## src/rtl/ram32x4_arbiter_if.sv

```systemverilog
`default_nettype none
// ============================================================================
// Module   : ram32x4_arbiter_if
// Brief    : Requester A/B handshake and RAM-side bus of the ram32x4 arbiter.
// Revision : 1.0
// ============================================================================
interface ram32x4_arbiter_if #(
  parameter int ADDR_W = 5,
  parameter int DATA_W = 4
);
  logic              req_a;
  logic              wr_a;
  logic [ADDR_W-1:0] addr_a;
  logic [DATA_W-1:0] wdata_a;
  logic              ack_a;
  logic [DATA_W-1:0] rdata_a;

  logic              req_b;
  logic              wr_b;
  logic [ADDR_W-1:0] addr_b;
  logic [DATA_W-1:0] wdata_b;
  logic              ack_b;
  logic [DATA_W-1:0] rdata_b;

  logic [ADDR_W-1:0] ram_address;
  logic [DATA_W-1:0] ram_data;
  logic              ram_wren;
  logic [DATA_W-1:0] ram_q;
  logic              busy;

  modport slave (
    input  req_a, wr_a, addr_a, wdata_a,
    input  req_b, wr_b, addr_b, wdata_b,
    input  ram_q,
    output ack_a, rdata_a, ack_b, rdata_b,
    output ram_address, ram_data, ram_wren, busy
  );

  modport master (
    output req_a, wr_a, addr_a, wdata_a,
    output req_b, wr_b, addr_b, wdata_b,
    output ram_q,
    input  ack_a, rdata_a, ack_b, rdata_b,
    input  ram_address, ram_data, ram_wren, busy
  );
endinterface
`default_nettype wire

```

## src/rtl/ram32x4_arbiter.sv

```systemverilog
`default_nettype none
// ============================================================================
// Module   : ram32x4_arbiter
// Brief    : Round-robin two-requester sequencer in front of one ram32x4.
//            Define RAM_ARB_CLEAR_EN to zero the RAM after every reset.
// Revision : 1.0
// ============================================================================
module ram32x4_arbiter #(
  parameter int ADDR_W = 5,
  parameter int DATA_W = 4
) (
  input  wire logic          clock,
  input  wire logic          resetn,
  ram32x4_arbiter_if.slave   bus
);

  localparam logic c_SEL_A = 1'b0;
  localparam logic c_SEL_B = 1'b1;

  typedef enum logic [2:0] {
    IDLE   = 3'd0,
    ISSUE  = 3'd1,
    RDWAIT = 3'd2,
    DONE   = 3'd3
`ifdef RAM_ARB_CLEAR_EN
    ,CLEAR = 3'd4
`endif
  } state_t;

  state_t            r_state;
  logic              r_sel;
  logic              r_last;
  logic              r_wr;
  logic [ADDR_W-1:0] r_ram_address;
  logic [DATA_W-1:0] r_ram_data;
  logic              r_ram_wren;
  logic              r_ack_a;
  logic              r_ack_b;
  logic [DATA_W-1:0] r_rdata_a;
  logic [DATA_W-1:0] r_rdata_b;
  logic              r_busy;
`ifdef RAM_ARB_CLEAR_EN
  logic              r_clr_pend;
`endif

  // A requester is still holding req during its own ack cycle; that is not a new request.
  wire logic w_elig_a = bus.req_a & ~r_ack_a;
  wire logic w_elig_b = bus.req_b & ~r_ack_b;
  wire logic w_any    = w_elig_a | w_elig_b;
  wire logic w_win_b  = w_elig_b & (~w_elig_a | (r_last == c_SEL_A));

  always_ff @(posedge clock or negedge resetn) begin
    if (!resetn) begin
      r_state       <= IDLE;
      r_sel         <= c_SEL_A;
      r_last        <= c_SEL_B;
      r_wr          <= 1'b0;
      r_ram_address <= '0;
      r_ram_data    <= '0;
      r_ram_wren    <= 1'b0;
      r_ack_a       <= 1'b0;
      r_ack_b       <= 1'b0;
      r_rdata_a     <= '0;
      r_rdata_b     <= '0;
      r_busy        <= 1'b0;
`ifdef RAM_ARB_CLEAR_EN
      r_clr_pend    <= 1'b1;
`endif
    end else begin
      r_ack_a <= 1'b0;
      r_ack_b <= 1'b0;
      case (r_state)
        IDLE: begin
`ifdef RAM_ARB_CLEAR_EN
          if (r_clr_pend) begin
            r_clr_pend    <= 1'b0;
            r_state       <= CLEAR;
            r_ram_address <= '0;
            r_ram_data    <= '0;
            r_ram_wren    <= 1'b1;
            r_busy        <= 1'b1;
          end else
`endif
          if (w_any) begin
            r_sel         <= w_win_b;
            r_last        <= w_win_b;
            r_wr          <= w_win_b ? bus.wr_b    : bus.wr_a;
            r_ram_address <= w_win_b ? bus.addr_b  : bus.addr_a;
            r_ram_data    <= w_win_b ? bus.wdata_b : bus.wdata_a;
            r_ram_wren    <= w_win_b ? bus.wr_b    : bus.wr_a;
            r_state       <= ISSUE;
            r_busy        <= 1'b1;
          end else begin
            r_ram_wren <= 1'b0;
            r_busy     <= 1'b0;
          end
        end
        ISSUE: begin
          r_ram_wren <= 1'b0;
          r_state    <= r_wr ? DONE : RDWAIT;
        end
        RDWAIT: begin
          if (r_sel == c_SEL_B) r_rdata_b <= bus.ram_q;
          else                  r_rdata_a <= bus.ram_q;
          r_state <= DONE;
        end
        DONE: begin
          r_ack_a <= (r_sel == c_SEL_A);
          r_ack_b <= (r_sel == c_SEL_B);
          r_state <= IDLE;
          r_busy  <= 1'b0;
        end
`ifdef RAM_ARB_CLEAR_EN
        CLEAR: begin
          // The address register doubles as the clear counter.
          if (r_ram_address == {ADDR_W{1'b1}}) begin
            r_ram_wren <= 1'b0;
            r_state    <= IDLE;
            r_busy     <= 1'b0;
          end else begin
            r_ram_address <= r_ram_address + 1'b1;
          end
        end
`endif
        default: begin
          r_ram_wren <= 1'b0;
          r_state    <= IDLE;
          r_busy     <= 1'b0;
        end
      endcase
    end
  end

  assign bus.ack_a       = r_ack_a;
  assign bus.ack_b       = r_ack_b;
  assign bus.rdata_a     = r_rdata_a;
  assign bus.rdata_b     = r_rdata_b;
  assign bus.ram_address = r_ram_address;
  assign bus.ram_data    = r_ram_data;
  assign bus.ram_wren    = r_ram_wren;
  assign bus.busy        = r_busy;

endmodule
`default_nettype wire

```

## src/flat_wrapper.sv

```systemverilog
// flat-port wrapper written by rule: the top's interface ports become plain ports
module ram32x4_arbiter_flat 
#(
  parameter int ADDR_W = 5,
  parameter int DATA_W = 4
)
  (clock, resetn, bus_req_a, bus_wr_a, bus_addr_a, bus_wdata_a, bus_req_b, bus_wr_b, bus_addr_b, bus_wdata_b, bus_ram_q, bus_ack_a, bus_rdata_a, bus_ack_b, bus_rdata_b, bus_ram_address, bus_ram_data, bus_ram_wren, bus_busy);
  ram32x4_arbiter_if #(.ADDR_W(ADDR_W), .DATA_W(DATA_W)) bus_i ();
  input  wire logic clock;
  input  wire logic resetn;
  input wire logic [$bits(bus_i.req_a)-1:0] bus_req_a;
  input wire logic [$bits(bus_i.wr_a)-1:0] bus_wr_a;
  input wire logic [$bits(bus_i.addr_a)-1:0] bus_addr_a;
  input wire logic [$bits(bus_i.wdata_a)-1:0] bus_wdata_a;
  input wire logic [$bits(bus_i.req_b)-1:0] bus_req_b;
  input wire logic [$bits(bus_i.wr_b)-1:0] bus_wr_b;
  input wire logic [$bits(bus_i.addr_b)-1:0] bus_addr_b;
  input wire logic [$bits(bus_i.wdata_b)-1:0] bus_wdata_b;
  input wire logic [$bits(bus_i.ram_q)-1:0] bus_ram_q;
  output wire logic [$bits(bus_i.ack_a)-1:0] bus_ack_a;
  output wire logic [$bits(bus_i.rdata_a)-1:0] bus_rdata_a;
  output wire logic [$bits(bus_i.ack_b)-1:0] bus_ack_b;
  output wire logic [$bits(bus_i.rdata_b)-1:0] bus_rdata_b;
  output wire logic [$bits(bus_i.ram_address)-1:0] bus_ram_address;
  output wire logic [$bits(bus_i.ram_data)-1:0] bus_ram_data;
  output wire logic [$bits(bus_i.ram_wren)-1:0] bus_ram_wren;
  output wire logic [$bits(bus_i.busy)-1:0] bus_busy;
  assign bus_i.req_a = bus_req_a;
  assign bus_i.wr_a = bus_wr_a;
  assign bus_i.addr_a = bus_addr_a;
  assign bus_i.wdata_a = bus_wdata_a;
  assign bus_i.req_b = bus_req_b;
  assign bus_i.wr_b = bus_wr_b;
  assign bus_i.addr_b = bus_addr_b;
  assign bus_i.wdata_b = bus_wdata_b;
  assign bus_i.ram_q = bus_ram_q;
  assign bus_ack_a = bus_i.ack_a;
  assign bus_rdata_a = bus_i.rdata_a;
  assign bus_ack_b = bus_i.ack_b;
  assign bus_rdata_b = bus_i.rdata_b;
  assign bus_ram_address = bus_i.ram_address;
  assign bus_ram_data = bus_i.ram_data;
  assign bus_ram_wren = bus_i.ram_wren;
  assign bus_busy = bus_i.busy;
  ram32x4_arbiter #(.ADDR_W(ADDR_W), .DATA_W(DATA_W)) u_core (.clock(clock), .resetn(resetn), .bus(bus_i));
endmodule
```

## config.mk

```make
export PLATFORM = ihp-sg13g2
export DESIGN_NAME = ram32x4_arbiter_flat
export DESIGN_NICKNAME = d
export VERILOG_FILES = /design/src/rtl/ram32x4_arbiter_if.sv /design/src/rtl/ram32x4_arbiter.sv /design/src/flat_wrapper.sv
export SDC_FILE = /design/constraint.sdc
export NUM_CORES = 1
export LEC_CHECK = 0
export BUFFER_PORTS_ARGS = -buffer_cell sg13g2_buf_4
export CORE_UTILIZATION = 44
export CTS_CLUSTER_DIAMETER = 50
export DETAILED_ROUTE_END_ITERATION = 10
export PLACE_DENSITY_LB_ADDON = 0.1
export SYNTH_ARGS = -nofsm -noshare
export SYNTH_HDL_FRONTEND = slang
export SYNTH_SLANG_ARGS = --single-unit
```

## constraint.sdc

```tcl
create_clock -name clock -period 1 [get_ports clock]
set_input_delay 0.2 -clock clock [delete_from_list [all_inputs] [get_ports clock]]
set_output_delay 0.2 -clock clock [all_outputs]
set_load 0.01 [all_outputs]
```

==> impl_metrics.csv, run 1 <==
group,metric,value,unit
hold_path,hold-path-cell-count,3,
critical_path,rrSetupSlack,120,ps
clocking,cts_tree,"built",
floorplanning,coreArea,4320,sq um
critical_path,path_class,"reg -> reg",
critical_path,timing.rr.start,"u_core.r_state[1]",
synthesis,synth_xor_area_frac,0.00715,
placed_design,portBuffers,48,
floorplanning,initial_core_util,0.470,
synthesis,synth_simple_gate_area_share,0.244,
timing,hold_viol,0,
hold_path,holdPathEnd,"u_core.bus.ram_address[4]",
finish,drive_gt1_frac,0.384,
timing,fin_worst_skew,10.3,ps
placed_design,gp_congestion,0.492,
global_route,grt_usage,0.0579,
power,leakagePower,114,nW
synthesis,synth_cell_types,19,
clocking,clk_pin_slew,80,ps
power,max-vdd-ir-drop,0.00892,V
timing,grt_setup_unrepaired,"no",
timing,worstMarginPinSlew,233,ps
drt,dr.pass1.iters,4,
clocking,post-cts-setup-buffers,0,
timing,final-max-slew-violation-count,0,
hold_path,hold_class,"in -> reg",
synthesis,synth_compound_area_frac,0.0214,
power,intPower,2.96,mW
critical_path,end_kind,"register",
finish,layout_common_cells,"49 x buf_4, 26 x dfrbpq_1, 24 x nand2_1",
synthesis,ys_ff_latch,26,
global_route,antenna_found_initial,0,
critical_path,cp_top_family,"flip-flops",
clocking,h-tree-depth,2,
power,swShare,0.240,
clocking,cts_root_buffer,"buf_2",
synthesis,synth.mux.area_fraction,0.0715,
drt,final_antenna_net_count,0,
floorplanning,die_h,103,microns
drt,route.metal3.wl,1810,microns
power,power_density,1360,nW/um^2
timing,finalSetupTns,0,ps
placed_design,pre_cts_ws,44.9,ps
finish,synthToLayoutAreaGrowth,40.9,%
timing,setup_ws,118,ps
finish,nFillCells,209,
clocking,clockBufferDepth,2,
synthesis,synth.area.top_cells,"dfrbpq_1 63%, nand3_1 9.8%, nand2_1 8.6%, mux2_1 7.1%, buf_2 1.3%",
floorplanning,tapcell.inserted,0,
drt,drtIter0Drc,33,
placed_design,hpwl,3420,microns
floorplanning,die_w,103,microns
outcome,outcome,"finished clean",
power,power_switching,0.939,mW
synthesis,synth_nets,131,
finish,antenna_cells,0,
clocking,clk_latency,210,ps
synthesis,yosysTopAreaCell,"dfrbpq_1",
global_route,grt_pass1_vias,973,
flow_run,maxCapViolations,0,
drt,drc,0,
synthesis,yosys_warnings,1,
synthesis,synth-seq-area-share,0.627,
drt,viasPerCell,5.29,
synthesis,synth.avg_cell_area,19.7,sq um
drt,vias,868,
timing,drv_fanout,0,
timing,setup_viol,0,
floorplanning,io_pins,49,
synthesis,syn_inst,103,
drt,wl_per_cell,24.9,microns
critical_path,crit_slowest_cell,"dfrbpq_1",
timing,max_freq,1130,MHz
clocking,clock_sinks,26,
floorplanning,row_count,17,
finish,fin_nets,192,
power,pwr-share-clk,0.083,
drt,drt_wl_total,4080,microns
synthesis,synth_comb_area_leader,"simple AND/OR/NAND/NOR gates",
floorplanning,die_area,10600,sq um
critical_path,arrival,970,ps
critical_path,worstPathMaxFanout,6,
global_route,grt_pass1_wl,6520,microns
global_route,grt.overflow.total,0,
power,combPwrFrac,0.331,
synthesis,syn_area,2030,sq um
clocking,cts_resized,0,
timing,slew_headroom,0.907,
clocking,cts_buffers,5,
drt,drt-metal2-wl,2250,microns
critical_path,cp.required,1090,ps
power,power_frac_seq,0.586,
critical_path,r2r_end,"u_core.bus.rdata_a[2]",
clocking,cts_hold_buf,0,
synthesis,synth_top_cell_area_share,0.627,
drt,route.metal4.wl,17,microns
critical_path,worstPathCellList,"inv_1 -> nor3_2 -> mux2_1",
global_route,grt_max_degree,9,
critical_path,reg2reg_depth,3,
finish,layout_commonest_cell,"buf_4",
hold_path,min_from,"bus_addr_a[4]",
timing,fin_crit_sh,0.882,
critical_path,path_buf_inv,1,
critical_path,critPathMaxStageDelay,260,ps
timing,layout_min_cycle_time,882,ps
critical_path,crit_path_start_kind,"register",
## power by group through the flow
| stage | combinational, mW | sequential (mW) | clock, mW |
|---|---|---|---|
| 6_report | 1.29 | 2.29 | 0.322 |
| 5_1_grt | 1.43 | 2.33 | 0.368 |
| 4_1_cts | 1.32 | 2.29 | 0.332 |
| 3_5_place_dp | 1.32 | 2.32 | 0 |
| 3_3_place_gp | 1.29 | 2.31 | 0 |
| 2_1_floorplan | 0.533 | 2.35 | 0 |
## metrics by stage
stage | cell area (sq um) | std cells | hold slack [ps] | total power [mW] | util
2_1_floorplan | 2030 | 103 | 277 | 2.89 | -
3_3_place_gp | 2800 | 157 | 290 | 3.60 | 0.648
3_5_place_dp | 2800 | 157 | 301 | 3.64 | 0.648
4_1_cts | 2860 | 164 | 164 | 3.95 | 0.661
5_1_grt | 2860 | 164 | 151 | 4.13 | 0.663
6_report | 2860 | 164 | 172 | 3.90 | 0.663
## worst min-delay path, cell delays in order
cell and delay, ps:
buf_4 60, nand2_1 30, nand3_1 60
## metal layers
metal   up-vias  global-route usage  share of wire
Metal1      491                   -              -
Metal2      373               0.149           0.55
Metal3        4              0.0907           0.44
Metal4        0                   0         0.0042
Metal5        -                   0              0
## cells in the mapped netlist
library cell and count:
mux2_1 8, a21o_1 1, and2_1 1, buf_2 3
nand2_1 24, xor2_1 1, nand3b_1 1, and3_1 2
a22oi_1 2, nor2_1 2, dfrbpq_1 26, nand2b_1 1
o21ai_1 1, buf_4 1, nor2b_2 2, nor3_1 1
inv_1 3, nor3_2 1, nand3_1 22
## worst max-delay path by stage
stage,end,start,slack [ps],cells after the start
after floorplan,u_core.r_last,bus_req_a,180,4
after global placement,u_core.bus.ram_data[0],bus_req_a,70,6
after detailed placement,u_core.bus.ram_data[2],bus_req_a,40,6
after global routing,u_core.bus.rdata_a[2],u_core.r_state[1],30,3
final,u_core.bus.rdata_a[2],u_core.r_state[1],120,3
after CTS,u_core.bus.ram_data[2],u_core.r_state[1],50,5
## state kept, by name (all words and copies together) (netlist names)
register                cells
u_core.bus.ram_address      5
u_core.bus.ram_data         4
u_core.r_last               1
u_core.bus.ack_a            1
u_core.bus.ram_wren         1
u_core.r_sel                1
u_core.r_state              2
u_core.bus.rdata_b          4
u_core.bus.ack_b            1
u_core.bus.busy             1
u_core.bus.rdata_a          4
u_core.r_wr                 1
## final cells by class
class                      instances  area (sq um)  share of cell area
clock inverter                     2          10.9             0.00380
inverter                           3          16.3             0.00571
sequential                        26          1270               0.445
timing repair buffer              58           811               0.283
clock buffer                       5          45.4              0.0159
multi-input combinational         70           704               0.246
## logic make-up after synthesis
logic type                Yosys count
muxes                               8
buffers and inverters               7
DFF                                26
and+or+nand+nor                    57
AOI/OAI and AO/OA                   4
xor gates and xnor gates            1
Power figures use the tool's default switching activity.
==> run 2: changes to the inputs <==
--- a/config.mk
+++ b/config.mk
@@ -6,7 +6,9 @@
 export NUM_CORES = 1
 export LEC_CHECK = 0
 export BUFFER_PORTS_ARGS = -buffer_cell sg13g2_buf_4
-export CORE_UTILIZATION = 44
+export CELL_PAD_IN_SITES_DETAIL_PLACEMENT = 1
+export CELL_PAD_IN_SITES_GLOBAL_PLACEMENT = 1
+export CORE_UTILIZATION = 38
 export CTS_CLUSTER_DIAMETER = 50
 export DETAILED_ROUTE_END_ITERATION = 10
 export PLACE_DENSITY_LB_ADDON = 0.1
==> run 2 against run 1 <==
Effect of this change: die area increased by 10%; hold slack improved by 16 ps; clock-buffer cell count unchanged; setup slack about the same; total power increased by 2.9%; global-route usage decreased by 0.13 points.
==> impl_metrics.csv, run 2 (synthesized netlist as in run 1, its figures left out) <==
group,metric,value,unit
hold_path,hold_class,"in -> reg",
critical_path,path_class,"reg -> reg",
drt,drt-metal2-wl,2420,microns
drt,vias,895,
floorplanning,initial_core_util,0.412,
critical_path,cp_top_family,"flip-flops",
power,combPwrFrac,0.323,
global_route,antenna_found_initial,0,
critical_path,path_buf_inv,1,
timing,layout_min_cycle_time,882,ps
finish,utilization,0.586,
critical_path,crit_slowest_cell,"dfrbpq_1",
power,swShare,0.237,
placed_design,gp_congestion,0.527,
clocking,clockBufferDepth,2,
finish,layout_common_cells,"55 x buf_4, 26 x dfrbpq_1, 24 x nand2_1",
finish,synthToLayoutAreaGrowth,42.3,%
critical_path,cp.required,1080,ps
power,pwr-share-clk,0.103,
drt,drt_wl_total,4320,microns
floorplanning,die_area,11700,sq um
critical_path,end_kind,"register",
drt,route.metal3.wl,1880,microns
global_route,grt_max_degree,9,
critical_path,arrival,960,ps
floorplanning,die_w,108,microns
clocking,cts_tree,"built",
clocking,cts_buffers,5,
floorplanning,row_count,18,
drt,dr.pass1.iters,4,
clocking,clock_sinks,26,
timing,setup_viol,0,
power,power_density,1390,nW/um^2
power,leakagePower,135,nW
power,power_switching,0.952,mW
hold_path,min_from,"bus_addr_a[4]",
drt,final_antenna_net_count,0,
placed_design,portBuffers,48,
finish,largest_reg_flops,5,
global_route,grt.overflow.total,0,
floorplanning,die_h,108,microns
timing,hold_viol,0,
timing,drv_fanout,0,
floorplanning,io_pins,49,
drt,wl_per_cell,26.5,microns
finish,drive_gt1_frac,0.393,
critical_path,crit_path_start_kind,"register",
power,intPower,3.07,mW
drt,drc,0,
global_route,grt_pass1_wl,7210,microns
critical_path,worstPathCellList,"inv_1 -> nor3_2 -> mux2_1",
critical_path,critPathMaxStageDelay,250,ps
critical_path,r2r_end,"u_core.bus.rdata_a[2]",
power,power_frac_seq,0.574,
finish,layout_commonest_cell,"buf_4",
critical_path,timing.rr.start,"u_core.r_state[1]",
critical_path,reg2reg_depth,3,
critical_path,rrSetupSlack,120,ps
critical_path,worstPathMaxFanout,6,
clocking,cts_root_buffer,"buf_4",
timing,max_freq,1130,MHz
global_route,grt_usage,0.0566,
finish,nFillCells,317,
drt,drtIter0Drc,40,
placed_design,hpwl,3630,microns
timing,finalSetupTns,0,ps
clocking,post-cts-setup-buffers,0,
finish,fin_nets,191,
floorplanning,tapcell.inserted,0,
timing,fin_worst_skew,4.91,ps
power,max-vdd-ir-drop,0.00932,V
hold_path,hold-path-cell-count,3,
global_route,grt_pass1_vias,1028,
timing,worstMarginPinSlew,217,ps
flow_run,maxCapViolations,0,
outcome,outcome,"finished clean",
drt,route.metal4.wl,26,microns
drt,viasPerCell,5.49,
hold_path,holdPathEnd,"u_core.bus.ram_address[4]",
timing,slew_headroom,0.913,
timing,fin_crit_sh,0.882,
clocking,clk_pin_slew,50,ps
timing,final-max-slew-violation-count,0,
floorplanning,coreArea,4930,sq um
clocking,h-tree-depth,2,
timing,grt_setup_unrepaired,"no",
finish,antenna_cells,0,
clocking,clk_latency,190,ps
[run 2: metrics by stage]
stage          instances  area [sq um]  setup WS, ps  hold slack [ps]  power [mW]
2_1_floorplan        103          2030           185              277        2.89
3_3_place_gp         156          2800          69.7              279        3.61
3_5_place_dp         156          2800          36.4              285        3.65
4_1_cts              163          2880          40.9              181        4.06
5_1_grt              163          2890          45.1              184        4.27
6_report             163          2890           118              188        4.02
[run 2: layer usage]
| layer | up-vias | share of wire | global-route usage |
|---|---|---|---|
| Metal1 | 494 | - | - |
| Metal2 | 395 | 0.56 | 0.148 |
| Metal3 | 6 | 0.44 | 0.0865 |
| Metal4 | 0 | 0.0060 | 0 |
| Metal5 | - | 0 | 0 |
[run 2: area by class of cell]
class                   instances  area, sq um  share of cell area
inverters                       3         16.3             0.00565
clock buffers                   5         72.6              0.0251
flip-flops and latches         26         1270               0.441
clock inverters                 2         10.9             0.00377
multi-input cells              70          704               0.244
repair buffers                 57          811               0.281
[run 2: worst register-to-register path: cells and delay by family, from the launching register on]
family        cells  stage delay (ps)
flops             1              250
mux               1              210
simple gates      1              210
buf+inv           1              100
[run 2: worst max path at each step]
stage,cells after the start,startpoint,slack (ps),endpoint
2_1_floorplan,4,bus_req_a,180,u_core.r_last
3_3_place_gp,6,bus_req_a,70,u_core.bus.ram_data[3]
3_5_place_dp,6,bus_req_a,40,u_core.bus.ram_address[3]
4_1_cts,5,u_core.r_state[0],40,u_core.bus.ram_address[3]
5_1_grt,5,u_core.r_state[0],50,u_core.bus.ram_address[3]
6_report,3,u_core.r_state[1],120,u_core.bus.rdata_a[2]
[run 2: repair_timing]
item | 4_1_cts | 5_1_grt
hold buffers | 0 | 0
gates resized for setup | 0 | 3
setup endpoints to repair | 0 | 9
[run 2: power groups by stage]
stage	combinational [mW]	sequential [mW]	clock [mW]
2_1_floorplan	0.533	2.35	0
3_3_place_gp	1.29	2.32	0
3_5_place_dp	1.32	2.33	0
4_1_cts	1.33	2.31	0.425
5_1_grt	1.44	2.36	0.463
6_report	1.30	2.31	0.412
==> run 3: changes to the inputs <==
--- a/config.mk
+++ b/config.mk
@@ -8,7 +8,7 @@
 export BUFFER_PORTS_ARGS = -buffer_cell sg13g2_buf_4
 export CELL_PAD_IN_SITES_DETAIL_PLACEMENT = 1
 export CELL_PAD_IN_SITES_GLOBAL_PLACEMENT = 1
-export CORE_UTILIZATION = 38
+export CORE_UTILIZATION = 30
 export CTS_CLUSTER_DIAMETER = 50
 export DETAILED_ROUTE_END_ITERATION = 10
 export PLACE_DENSITY_LB_ADDON = 0.1
==> run 3 against run 2 <==
Effect of this change: design area decreased by 0.25%; clock-buffer cell count unchanged; hold slack got worse by 4.5 ps; first-iteration DRC count decreased by 43%; clock power increased by 2%; combinational power about the same; register-to-register slack got worse by 30 ps; total power increased by 0.10%; sequential power about the same; die area increased by 18%; critical path type unchanged.
==> impl_metrics.csv, run 3 (synthesized netlist as in run 1, its figures left out) <==
group,metric,value,unit
flow_run,maxCapViolations,0,
timing,worstMarginPinSlew,264,ps
finish,drive_gt1_frac,0.376,
floorplanning,initial_core_util,0.313,
critical_path,worstPathCellList,"buf_1 -> inv_1 -> nand3_1 -> mux2_1",
timing,fin_worst_skew,8.19,ps
outcome,outcome,"finished clean",
critical_path,worstSetupStartpoint,"u_core.r_state[0]",
placed_design,gp_congestion,0.518,
drt,dr.pass1.iters,4,
global_route,grt_pass1_wl,7060,microns
finish,fin_nets,193,
finish,antenna_cells,0,
timing,drv_fanout,0,
power,power_switching,0.968,mW
drt,wl_per_cell,26.9,microns
critical_path,crit_slowest_cell,"nand3_1",
critical_path,path_class,"reg -> reg",
floorplanning,io_pins,49,
timing,grt_setup_unrepaired,"no",
floorplanning,die_w,117,microns
power,power_density,1400,nW/um^2
placed_design,placed_cell_area,2790,sq um
finish,nFillCells,445,
timing,max_freq,1100,MHz
clocking,clk_latency,200,ps
global_route,grt_usage,0.0476,
critical_path,critPathMaxStageDelay,240,ps
drt,drtIter0Drc,23,
finish,layout_common_cells,"54 x buf_4, 25 x dfrbpq_1, 24 x nand2_1",
critical_path,cp_top_family,"simple AND/OR/NAND/NOR gates",
clocking,cts_tree,"built",
critical_path,rrSetupSlack,90,ps
floorplanning,die_h,117,microns
power,intPower,3.05,mW
drt,drt_wl_total,4440,microns
timing,fin_hold_ws,184,ps
power,swShare,0.241,
timing,fin_crit_sh,0.913,
placed_design,hpwl,3610,microns
finish,layout_commonest_cell,"buf_4",
drt,vias,900,
power,combPwrFrac,0.324,
critical_path,cp.required,1080,ps
timing,slew_headroom,0.895,
clocking,clock_sinks,26,
critical_path,reg2reg_depth,4,
floorplanning,tapcell.inserted,0,
critical_path,worstPathMaxFanout,4,
clocking,h-tree-depth,2,
timing,final-max-slew-violation-count,0,
clocking,cts_root_buffer,"buf_4",
timing,finalSetupTns,0,ps
finish,largest_reg_flops,5,
drt,final_antenna_net_count,0,
floorplanning,row_count,21,
power,max-vdd-ir-drop,0.00792,V
finish,finalInstanceArea,2880,sq um
clocking,cts_hold_buf,0,
global_route,antenna_found_initial,0,
critical_path,end_kind,"register",
critical_path,r2r_end,"u_core.bus.rdata_b[0]",
power,pwr-share-clk,0.104,
hold_path,hold_class,"in -> reg",
drt,drc,0,
timing,hold_viol,0,
floorplanning,die_area,13800,sq um
power,finalPower,4.02,mW
clocking,clockBufferDepth,2,
critical_path,timing.rr.start,"u_core.r_state[0]",
timing,setup_viol,0,
timing,layout_min_cycle_time,913,ps
placed_design,portBuffers,48,
critical_path,arrival,990,ps
critical_path,crit_path_start_kind,"register",
clocking,cts_resized,0,
clocking,clk_pin_slew,50,ps
global_route,grt_max_degree,9,
global_route,grt.overflow.total,0,
global_route,grt_pass1_vias,1066,
finish,synthToLayoutAreaGrowth,41.9,%
power,leakagePower,231,nW
power,power_frac_seq,0.572,
drt,viasPerCell,5.45,
critical_path,path_buf_inv,2,
clocking,cts_buffers,5,
critical_path,crit_cells,4,
clocking,post-cts-setup-buffers,0,
floorplanning,coreArea,6480,sq um
critical_path,cp-endpoint,"u_core.bus.rdata_b[0]",
==> run 3: per-layer routing <==
layer	GRT usage	wire length [microns]	share of wire
Metal3	0.0793	2030	0.46
Metal4	0	31	0.0070
Metal5	0	0	0
Metal2	0.115	2380	0.53
==> run 3: final cells by class <==
class	instances	area [sq um]	area share
multi-input cells	70	702	0.244
flip-flops and latches	26	1280	0.443
inverters	3	16.3	0.00567
repair buffers	59	804	0.279
clock buffers	5	72.6	0.0252
clock inverters	2	10.9	0.00378
==> run 3: worst min-delay path by stage <==
stage,end,slack [ps],startpoint,depth (start not counted)
floorplan,u_core.r_state[0],280,u_core.r_wr,2
global placement,u_core.r_state[0],290,u_core.r_state[0],1
detailed placement,u_core.bus.busy,290,u_core.bus.busy,2
CTS,u_core.bus.ram_address[1],180,bus_addr_a[1],3
global route,u_core.bus.ram_data[0],170,bus_wdata_a[0],3
finish,u_core.bus.ram_address[1],180,bus_addr_a[1],3
==> run 3: metrics by stage <==
stage	utilization	setup slack, ps	std cells
final	0.445	86.9	165
after global routing	0.445	24.6	165
after CTS	0.444	70.2	165
after detailed placement	0.431	52.3	158
after global placement	0.431	73.9	158
after floorplan	-	185	103
==> run 3: tightest hold or removal path: stages <==
cell,delay (ps)
buf_4,60
nand2_1,30
nand3_1,60
==> run 3: power by group through the flow <==
stage	clock network [mW]	logic, mW	registers [mW]
after detailed placement	0	1.33	2.32
after global placement	0	1.31	2.31
after global routing	0.475	1.44	2.35
after floorplan	0	0.533	2.35
final	0.419	1.30	2.30
after CTS	0.431	1.34	2.30
